File: src/rtl/decoder3_8_seq.sv
// Registered 3-to-8 decoder with a valid/ready code input and a walking-one scan
// sequencer that replays every one-hot pattern for encoder self-check.
module decoder3_8_seq #(
  parameter int unsigned HOLD_CYCLES = 4
) (
  input  logic       clk,
  input  logic       rst,
  input  logic       en,
  input  logic [2:0] a,
  input  logic       a_valid,
  output logic       a_ready,
  input  logic       start,
  output logic [7:0] y,
  output logic       y_valid,
  output logic       busy,
  output logic       done
);

  localparam int unsigned HW = $clog2(HOLD_CYCLES + 1);

  typedef enum logic {
    IDLE = 1'b0,
    SCAN = 1'b1
  } state_t;

  state_t        state, state_nx;
  logic [2:0]    idx, idx_nx;
  logic [HW-1:0] hcnt, hcnt_nx;
  logic [7:0]    y_nx;
  logic          y_valid_nx;
  logic          done_nx;

  // State and output registers
  always_ff @(posedge clk or posedge rst) begin
    if (rst) begin
      state   <= IDLE;
      idx     <= 3'd0;
      hcnt    <= HW'(0);
      y       <= 8'h00;
      y_valid <= 1'b0;
      done    <= 1'b0;
    end else begin
      state   <= state_nx;
      idx     <= idx_nx;
      hcnt    <= hcnt_nx;
      y       <= y_nx;
      y_valid <= y_valid_nx;
      done    <= done_nx;
    end
  end

  // Next-state and next-output logic; start wins over a simultaneous code
  always_comb begin
    state_nx   = state;
    idx_nx     = idx;
    hcnt_nx    = hcnt;
    y_nx       = y;
    y_valid_nx = 1'b0;
    done_nx    = 1'b0;
    case (state)
      IDLE: begin
        if (start) begin
          state_nx   = SCAN;
          idx_nx     = 3'd0;
          hcnt_nx    = HW'(1);
          y_nx       = 8'h01;
          y_valid_nx = 1'b1;
        end else if (a_valid) begin
          y_nx       = en ? (8'h01 << a) : 8'h00;
          y_valid_nx = 1'b1;
        end
      end
      SCAN: begin
        if (hcnt < HW'(HOLD_CYCLES)) begin
          hcnt_nx = hcnt + HW'(1);
        end else if (idx != 3'd7) begin
          idx_nx     = idx + 3'd1;
          y_nx       = {y[6:0], 1'b0};
          hcnt_nx    = HW'(1);
          y_valid_nx = 1'b1;
        end else begin
          state_nx = IDLE;
          idx_nx   = 3'd0;
          hcnt_nx  = HW'(0);
          y_nx     = 8'h00;
          done_nx  = 1'b1;
        end
      end
    endcase
  end

  assign busy    = (state == SCAN);
  assign a_ready = !busy && !rst;

endmodule

File: config.mk
export PLATFORM = asap7
export DESIGN_NAME = decoder3_8_seq
export DESIGN_NICKNAME = d
export VERILOG_FILES = /design/src/rtl/decoder3_8_seq.sv
export SDC_FILE = /design/constraint.sdc
export NUM_CORES = 1
export LEC_CHECK = 0
export BUFFER_PORTS_ARGS = -buffer_cell BUFx2_ASAP7_75t_R
export CAP_MARGIN = 15
export CORE_MARGIN = 1.2
export CORE_UTILIZATION = 59
export CORNER = TC
export DETAILED_ROUTE_END_ITERATION = 10
export GPL_ROUTABILITY_DRIVEN = 0
export PLACE_DENSITY = 0.85
export SYNTH_ARGS = -nofsm -noshare
export SYNTH_HDL_FRONTEND = slang
export SYNTH_SLANG_ARGS = --single-unit
export TNS_END_PERCENT = 5
File: constraint.sdc
# times in ps, capacitances in fF
create_clock -name clk -period 590 [get_ports clk]
set_input_delay 88.5 -clock clk [delete_from_list [all_inputs] [get_ports clk]]
set_output_delay 88.5 -clock clk [all_outputs]
set_load 10 [all_outputs]
File: asap7_excerpts/config.mk
# Some lines of asap7/config.mk
# A value set with ?= is a default, which the design's own settings replace.
export DONT_USE_CELLS          = *x1p*_ASAP7* *xp*_ASAP7*
export DONT_USE_CELLS          += SDF* ICG*
export IO_PLACER_H             ?= M4
export IO_PLACER_V             ?= M5
export MIN_ROUTING_LAYER       ?= M2
export MIN_CLK_ROUTING_LAYER   ?= M4
export MAX_ROUTING_LAYER       ?= M7
File: asap7_excerpts/tech.lef
# Some lines of asap7/lef/asap7_tech_1x_201209.lef
LAYER M1
  TYPE ROUTING ;
  DIRECTION VERTICAL ;
  PITCH 0.036 ;
  WIDTH 0.018 ;
END M1
LAYER M2
  TYPE ROUTING ;
  DIRECTION HORIZONTAL ;
  WIDTH 0.018 ;
  PITCH 0.045 0.036 ;
END M2
LAYER M3
  TYPE ROUTING ;
  DIRECTION VERTICAL ;
  PITCH 0.036 ;
  WIDTH 0.018 ;
END M3
LAYER M4
  TYPE ROUTING ;
  DIRECTION HORIZONTAL ;
  PITCH 0.048 ;
  WIDTH 0.024 ;
END M4
LAYER M5
  TYPE ROUTING ;
  DIRECTION VERTICAL ;
  PITCH 0.048 ;
  WIDTH 0.024 ;
END M5
LAYER M6
  TYPE ROUTING ;
  DIRECTION HORIZONTAL ;
  PITCH 0.064 ;
  WIDTH 0.032 ;
END M6
LAYER M7
  TYPE ROUTING ;
  DIRECTION VERTICAL ;
  PITCH 0.064 ;
  WIDTH 0.032 ;
  TYPE ROUTING ;
  DIRECTION VERTICAL ;
END M7
# Some lines of asap7/lef/asap7sc7p5t_28_R_1x_220121a.lef
SITE asap7sc7p5t
  CLASS CORE ;
  SIZE 0.054 BY 0.270 ;
END asap7sc7p5t
File: asap7_excerpts/setRC.tcl
# Some lines of asap7/setRC.tcl
# kohm/um and fF/um, for estimates until the routed wires are extracted.
set_layer_rc -layer M2 -resistance 4.62311E-02 -capacitance 1.84542E-01
set_layer_rc -layer M3 -resistance 3.63251E-02 -capacitance 1.53955E-01
set_layer_rc -layer M4 -resistance 2.03083E-02 -capacitance 1.89434E-01
set_layer_rc -layer M5 -resistance 1.93005E-02 -capacitance 1.71593E-01
set_layer_rc -layer M6 -resistance 1.18619E-02 -capacitance 1.76146E-01
set_layer_rc -layer M7 -resistance 1.25311E-02 -capacitance 1.47030E-01
set_wire_rc -signal -resistance 3.23151E-02 -capacitance 1.73323E-01
set_wire_rc -clock -resistance 5.13971E-02 -capacitance 1.44549E-01
File: asap7_excerpts/cells.lib
/* Excerpt of the cell library that the flow read, with its values unchanged. It holds, for a
   selection of cell families, the type with the most instances after synthesis. Some cells of the
   worst setup path after synthesis are included. Delay tables are given for some arcs of that path.
   Further tables are examples, with their first few index points only. Units and nominal
   conditions, the same in each file, are given once. Other cells, attributes and tables are
   omitted. */
/* asap7/lib/NLDM/asap7sc7p5t_AO_RVT_TT_nldm_211120.lib.gz */
library (asap7sc7p5t_AO_RVT_TT_nldm_211120) {
  delay_model : table_lookup;
  capacitive_load_unit (1,ff);
  leakage_power_unit : "1pW";
  time_unit : "1ps";
  voltage_unit : "1V";
  nom_temperature : 25;
  nom_voltage : 0.7;
  operating_conditions (PVT_0P7V_25C) {
    process : 1;
    temperature : 25;
    voltage : 0.7;
  }
  cell (AOI21x1_ASAP7_75t_R) {
    area : 0.11664;
    leakage_power () {
      value : 126.959;
    }
    pin (Y) {
      direction : output;
      function : "(!A1 * !B) + (!A2 * !B)";
      max_capacitance : 23.04;
    }
    pin (A1) {
      direction : input;
      capacitance : 1.11252;
    }
    pin (A2) {
      direction : input;
      capacitance : 0.963289;
    }
    pin (B) {
      direction : input;
      capacitance : 1.13437;
    }
  }
}
/* asap7/lib/NLDM/asap7sc7p5t_INVBUF_RVT_TT_nldm_220122.lib.gz */
library (asap7sc7p5t_INVBUF_RVT_TT_nldm_211120) {
  lu_table_template (delay_template_7x7_x1) {
    variable_1 : input_net_transition;
    variable_2 : total_output_net_capacitance;
  }
  cell (INVx1_ASAP7_75t_R) {
    area : 0.04374;
    leakage_power () {
      value : 51.1588;
    }
    pin (Y) {
      direction : output;
      function : "!A";
      max_capacitance : 46.08;
      timing () {
        related_pin : "A";
        timing_sense : negative_unate;
        timing_type : combinational;
        cell_rise (delay_template_7x7_x1) {
          index_1 ("5, 10, 20, 40, 80, 160, 320");
          index_2 ("0.72, 1.44, 2.88, 5.76, 11.52, 23.04, 46.08");
          values ( \
            "6.90715, 9.84125, 15.5755, 26.9756, 49.6911, 95.0852, 185.841", \
            "8.69936, 11.6159, 17.3129, 28.738, 51.4415, 96.774, 187.526", \
            "11.5932, 15.2686, 21.1646, 32.4575, 55.0418, 100.506, 191.151", \
            "15.6899, 20.6986, 28.2361, 39.9619, 62.513, 107.798, 198.791", \
            "21.0838, 28.1233, 38.7407, 54.3196, 77.9532, 123.03, 213.516", \
            "28.5652, 38.3047, 53.061, 74.7708, 106.1, 154.007, 243.749", \
            "38.8422, 52.0426, 72.259, 102.852, 146.785, 210.057, 305.864" \
          );
        }
      }
    }
    pin (A) {
      direction : input;
      capacitance : 0.619928;
    }
  }
}
/* asap7/lib/NLDM/asap7sc7p5t_SEQ_RVT_TT_nldm_220123.lib */
library (asap7sc7p5t_SEQ_RVT_TT_nldm_220123) {
  power_lut_template (passive_power_template_7x1) {
    variable_1 : input_transition_time;
  }
  cell (DFFASRHQNx1_ASAP7_75t_R) {
    area : 0.37908;
    leakage_power () {
      value : 288.555;
    }
    pin (QN) {
      direction : output;
      function : "IQN";
      max_capacitance : 46.08;
    }
    pin (CLK) {
      direction : input;
      capacitance : 0.462899;
      internal_power () {
        when : "(!D * !RESETN * !SETN * !QN)";
        rise_power (passive_power_template_7x1) {
          index_1 ("5, 10, 20");
          values ( \
            "0.267014, 0.264108, 0.259228" \
          );
        }
      }
    }
    pin (D) {
      direction : input;
      capacitance : 0.561679;
    }
    pin (RESETN) {
      direction : input;
      capacitance : 0.73979;
    }
    pin (SETN) {
      direction : input;
      capacitance : 1.07945;
    }
    ff (IQN,IQNN) {
      clear : "!SETN";
      clocked_on : "CLK";
      next_state : "!D";
      preset : "!RESETN";
    }
  }
}
/* asap7/lib/NLDM/asap7sc7p5t_SIMPLE_RVT_TT_nldm_211120.lib.gz */
library (asap7sc7p5t_SIMPLE_RVT_TT_nldm_211120) {
  lu_table_template (delay_template_7x7_x1) {
    variable_1 : input_net_transition;
    variable_2 : total_output_net_capacitance;
  }
  cell (AND2x2_ASAP7_75t_R) {
    area : 0.08748;
    pin (Y) {
      direction : output;
      function : "(A * B)";
      max_capacitance : 92.16;
      timing () {
        related_pin : "B";
        timing_sense : positive_unate;
        timing_type : combinational;
        cell_rise (delay_template_7x7_x1) {
          index_1 ("5, 10, 20, 40, 80, 160, 320");
          index_2 ("1.44, 2.88, 5.76, 11.52, 23.04, 46.08, 92.16");
          values ( \
            "19.3874, 22.9997, 29.2926, 41.028, 63.9819, 109.645, 200.823", \
            "21.042, 24.6474, 30.9179, 42.684, 65.5665, 111.298, 202.421", \
            "24.0901, 27.6689, 33.958, 45.7099, 68.6626, 114.338, 205.529", \
            "29.1856, 32.8519, 39.2134, 50.9233, 73.883, 119.549, 210.757", \
            "35.9253, 39.6315, 46.0417, 57.8838, 80.9535, 126.654, 217.862", \
            "44.7857, 48.6958, 55.1477, 66.9493, 90.0904, 136.087, 227.247", \
            "55.5272, 59.9823, 66.7524, 78.5316, 101.355, 147.208, 238.648" \
          );
        }
      }
    }
    pin (A) {
      direction : input;
      capacitance : 0.483326;
    }
    pin (B) {
      direction : input;
      capacitance : 0.526322;
    }
  }
  cell (NAND2x1_ASAP7_75t_R) {
    area : 0.08748;
    leakage_power () {
      value : 91.2355;
    }
    pin (Y) {
      direction : output;
      function : "(!A) + (!B)";
      max_capacitance : 46.08;
    }
    pin (A) {
      direction : input;
      capacitance : 0.990183;
    }
    pin (B) {
      direction : input;
      capacitance : 0.990331;
    }
  }
  cell (OR3x1_ASAP7_75t_R) {
    area : 0.08748;
    leakage_power () {
      value : 98.7865;
    }
    pin (Y) {
      direction : output;
      function : "(A) + (B) + (C)";
      max_capacitance : 46.08;
    }
    pin (A) {
      direction : input;
      capacitance : 0.591509;
    }
    pin (B) {
      direction : input;
      capacitance : 0.553062;
    }
    pin (C) {
      direction : input;
      capacitance : 0.553348;
    }
  }
}
; ---- Yosys cells after proc, flatten, opt, wreduce, memory -nomap -nowiden
; Cells that the tools add are included.
[totals]
regBits = 17
word_cells = 45
[classes]
n_shift = 1
n_eq_ne = 4
n_mux = 25
magnitude_cmp = 1
bitwise = 1
reduce_logical = 5
add_sub_neg = 2
[ops]
columns = op, n
row1 = $mux 8, 5
row2 = $pmux 8 s2, 1
row3 = $mux 3, 5
row4 = $pmux 3 s2, 2
row5 = $mux 1, 10
row6 = $shl 1x3->8 const A, 1
row7 = $add 3x1->3 const B, 2
row8 = $ne 3x3->1 const B, 2
row9 = $ne 2x2->1 const B, 2
row10 = $pmux 1 s2, 2
row11 = $reduce_and 2->1, 2
row12 = $lt 3x3->1 const B, 1
row13 = $logic_not 1->1, 2
row14 = $logic_and 1x1->1, 1
row15 = $not 1->1, 1

; ---- Logic depth before layout (Yosys ltp)
[depth]
ltp_word = 5
mapped_depth = 6
depth_no_buf = 4

; ---- Least setup slack after synthesis
; OpenSTA, ideal clock, no wires.
[synth_path]
path_kind = input to output
start = input port rst
end = output port a_ready
arrival_time_ps = 201.6
cell_stages = 2
slack_ps = 299.9
path_cell_list = INVx1 AND2x2
[synth_between]
elab_chain_len = 2
[synth_rtl]
columns = element, line
row1 = "start, declared", 7  ; input logic rst,
row2 = $logic_not 1->1, 93  ; assign a_ready = !busy && !rst;
row3 = $logic_and 1x1->1, 93
row4 = "end, declared", 11  ; output logic a_ready,
; No other way between the ends.

; ---- Worst setup path after layout
[layout_path]
start = register state, in the netlist busy
end = output port a_ready
[layout_between]
elab_chain_len = 2
[layout_rtl]
columns = element, line
row1 = "start, declared", 26  ; state_t state, state_nx;
row2 = "start signal, assigned", 43  ; state <= state_nx;
row3 = $logic_not 1->1, 93
row4 = $logic_and 1x1->1, 93
; No other way between the ends.

; ---- Cells and area after synthesis, for the excerpt's cell types
[synth_cell_usage]
columns = cell_type, n, total_area_um2
row1 = INVx1, 18, 0.787
row2 = DFFASRHQNx1, 17, 6.444
row3 = OR3x1, 10, 0.875
row4 = NAND2x1, 8, 0.700
row5 = AOI21x1, 6, 0.700
row6 = AND2x2, 2, 0.175
row7 = other types (21), 42, 4.768
row8 = total, 103, 14.449

; ---- Slew, load and delay along the worst setup path after synthesis
; OpenSTA, ideal clock, no wires.
[synth_path_start]
path_kind = input to output
port_arrival_ps = 88.5
[synth_arcs]
columns = cell_type, pins, edges, input_transition_ps, load_fF, cell_delay_ps
row1 = INVx1, A -> Y, fall -> rise, 0.0, 13.10, 54.2
row2 = AND2x2, B -> Y, rise -> rise, 116.2, 10.00, 58.9
[synth_path_end]
arrival_time_ps = 201.6
t_required_ps = 501.5
slack_ps = 299.9

==> run summary <==
### GRT
* 19 — pin count of the biggest net entering global routing
* 0.0619 — total track usage
* 0.130 — M2 Usage GRT
* 0 — remaining global-route overflow
* 0.122 — M3 track demand over resource in global routing
* M2 — layer with the highest usage after global routing
* 0.0233 — global-route M4 utilization
* 983 — via count of the first global-routing pass
* 424 µm — first-pass GRT wire length

### Route
* 0 — Antenna Nets Post-Route
* 1050 — total via count in the routed design
* 0 — drt drc
* 250 µm — wire length reported by the detailed router
* 6.14 — via count normalized by instance count
* 25 µm — routed wire length on M4
* 1.46 µm — routed length per placed instance
* 127 µm — routed length on M3
* 82 µm — M2 WL
* 23 — 1st-iter DRT viols
* 2 — total iterations of the first detailed-routing run

### Die
* 7.35 µm — die span in y
* 54.0 µm² — area of the die
* 7.35 µm — die width
* 0.648 — initial core utilization
* 22.3 µm² — Core ar.
* 20 — Top-Level Pins
* 17 — Rows

### Clock network
* 0 — cts hold-fix bufs
* 17 — clock net sink count
* done — TritonCTS clock tree
* 45 ps — Worst-Skew Late Latency
* 2 — Bufs on Longest Clock Path
* BUFx2 — clock root buffer master
* 0 — number of setup buffers added after CTS
* 1 — level count of the clock H-tree
* 31 ps — clock slew at the register clock pins of the worst setup and hold paths
* 3 — CTS Buf Count
* 0 — post-cts sizing count

### Power and ir drop
* 11.7 nW — leak pwr
* 11000 nW/µm² — power density normalized to cell area
* 0.00433 V — IR drop worst, VDD

### Yosys
* 103 — instance count of the mapped netlist
* DFFASRHQNx1 — most used flip-flop cell after synthesis
* 14.4 µm² — netlist area before placement
* 0.140 µm² — per-instance average area after synthesis
* 27 — post-synthesis cell type count
* DFFASRHQNx1 (45%), OR3x1 (6.1%), INVx1 (5.4%) — leading post-synthesis cells by cell area
* DFFASRHQNx1 — area leader, netlist
* 1 — count of warnings emitted by yosys
* 0.446 — proportion of synthesized chip area in sequential cells
* 17 — register bit total from synthesis
* INVx1 (18), DFFASRHQNx1 (17), OR3x1 (10), NAND2x1 (8), AOI21x1 (6) — cell types with the highest counts after synthesis
* 0.446 — Yosys top cell area share
* 1.00 — post-synthesis async set-or-reset flop share
* INVx1 — library cell with the highest instance count after synthesis

### Timing
* 0 ps — Final TNS setup
* no — setup repair after global routing missed its margin
* 241 ps — fin worst setup slack
* 0 — final setup violating endpoints
* 0.592 — period utilization
* 349 ps — final critical delay including setup and external delays
* 4.10 ps — worst clock skew on the final layout
* 59.3 ps — minimum hold slack
* 0 — Final Max Tran Viols
* 2860 MHz — Max Fclk
* 0.473 — worst slew margin relative to its limit
* 0 — Hold Violations, Final
* 169 ps — transition time at the pin with the least slew margin

### Finish
* 171 — number of non-filler instances in the completed layout
* 21.1% — relative area change from synthesis to final layout
* 0 — diodes inserted
* 146 — Post-layout nets
* 17.5 µm² — final design instance area without fill
* 0.270 — proportion of layout cells with a drive suffix above 1

### Min path
* flop to flop — Hold Crit Class

### Critical path
* 16 — maximum fanout along the worst path
* 1 — CP Buf/Inv Count
* flop — critical path startpoint category
* 280 ps — flop2flop setup slack
* DFFASRHQNx1 — Slowest-stage cell, CP
* primary output — crit path capture type
* flop to primary output — WS Path Type
* flip-flops — Largest delay share family, worst path
* 261 ps — arrival time of the worst setup path
* 501 ps — data required time of the critical path
* 127 ps — Largest stage delay, worst path
* AND2x2 > BUFx2 — critical-path cell list

### Placed design
* 167 — dpl cells
* 252 ps — Worst Setup Slack post-DPL
* 19 — Buffers on Ports
* 196 µm — HPWL reported at the end of detailed placement
* 17.1 µm² — Placed Instance Area

### Run
* 0 — Maximum Capacitance Violations

### Status
* finished, final reports clean — outcome

## flip-flops by register name, indices dropped and copies added (netlist names)
| signal | count |
|---|---|
| y_valid | 1 |
| idx | 3 |
| busy | 1 |
| done | 1 |
| hcnt | 3 |
| y | 8 |
## power by group
part | switching (mW) | internal, mW
logic | 0.0612 | 0.0373
clock network | 0.0108 | 0.0123
registers | 0.0185 | 0.0526
## cell families (layout without fill, tap and decap cells)
| family | Yosys count | count (layout) | share of synthesized area |
|---|---|---|---|
| compound gates | 25 | 25 | 0.208 |
| other cells | 1 | 17 | 0.00303 |
| buf+inv | 24 | 42 | 0.0959 |
| xor+xnor | 1 | 1 | 0.0111 |
| flops | 17 | 17 | 0.446 |
| simple gates | 35 | 35 | 0.236 |
## worst paths after layout
kind / from / to / cells after the start
min in group asynchronous: rst / busy / 2
max in group asynchronous: rst / y[4] / 2
worst max register to register: busy / y[0] / 4
worst max-delay path: busy / a_ready / 2
worst min-delay path: y[7] / y[7] / 1
worst min register to register: y[7] / y[7] / 1
## per-layer routing
layer	share of wire	up-vias
M7	0	-
M1	-	406
M5	0.056	0
M6	0	0
M2	0.33	561
M3	0.51	67
M4	0.10	16
## layout by cell type (no fill, tap or decap), types with 4 or more instances in the layout
cell type | synthesis | routed
OR4x1 | 4 | 4
INVx1 | 18 | 18
AOI21x1 | 6 | 6
DFFASRHQNx1 | 17 | 17
NAND2x1 | 8 | 8
OAI21x1 | 4 | 4
AND4x1 | 4 | 4
BUFx2 | 3 | 22
TIEHIx1 | 1 | 17
OR3x1 | 10 | 10
## metrics by stage
step / total power, mW / utilization
final: 0.193 / 0.784
after global placement: 0.169 / 0.765
after CTS: 0.193 / 0.784
after detailed placement: 0.171 / 0.765
after global routing: 0.199 / 0.784
after floorplan: 0.157 / -
## area by class of cell
type                    count  area, µm²
multi-input cells          61       6.58
flip-flops and latches     17       6.44
fillers                   111       4.81
repair buffers             19       1.39
well taps                  34      0.991
inverters                  19      0.933
tie cells                  17      0.744
clock buffers               4      0.423
(Power assumes the default switching activity.)
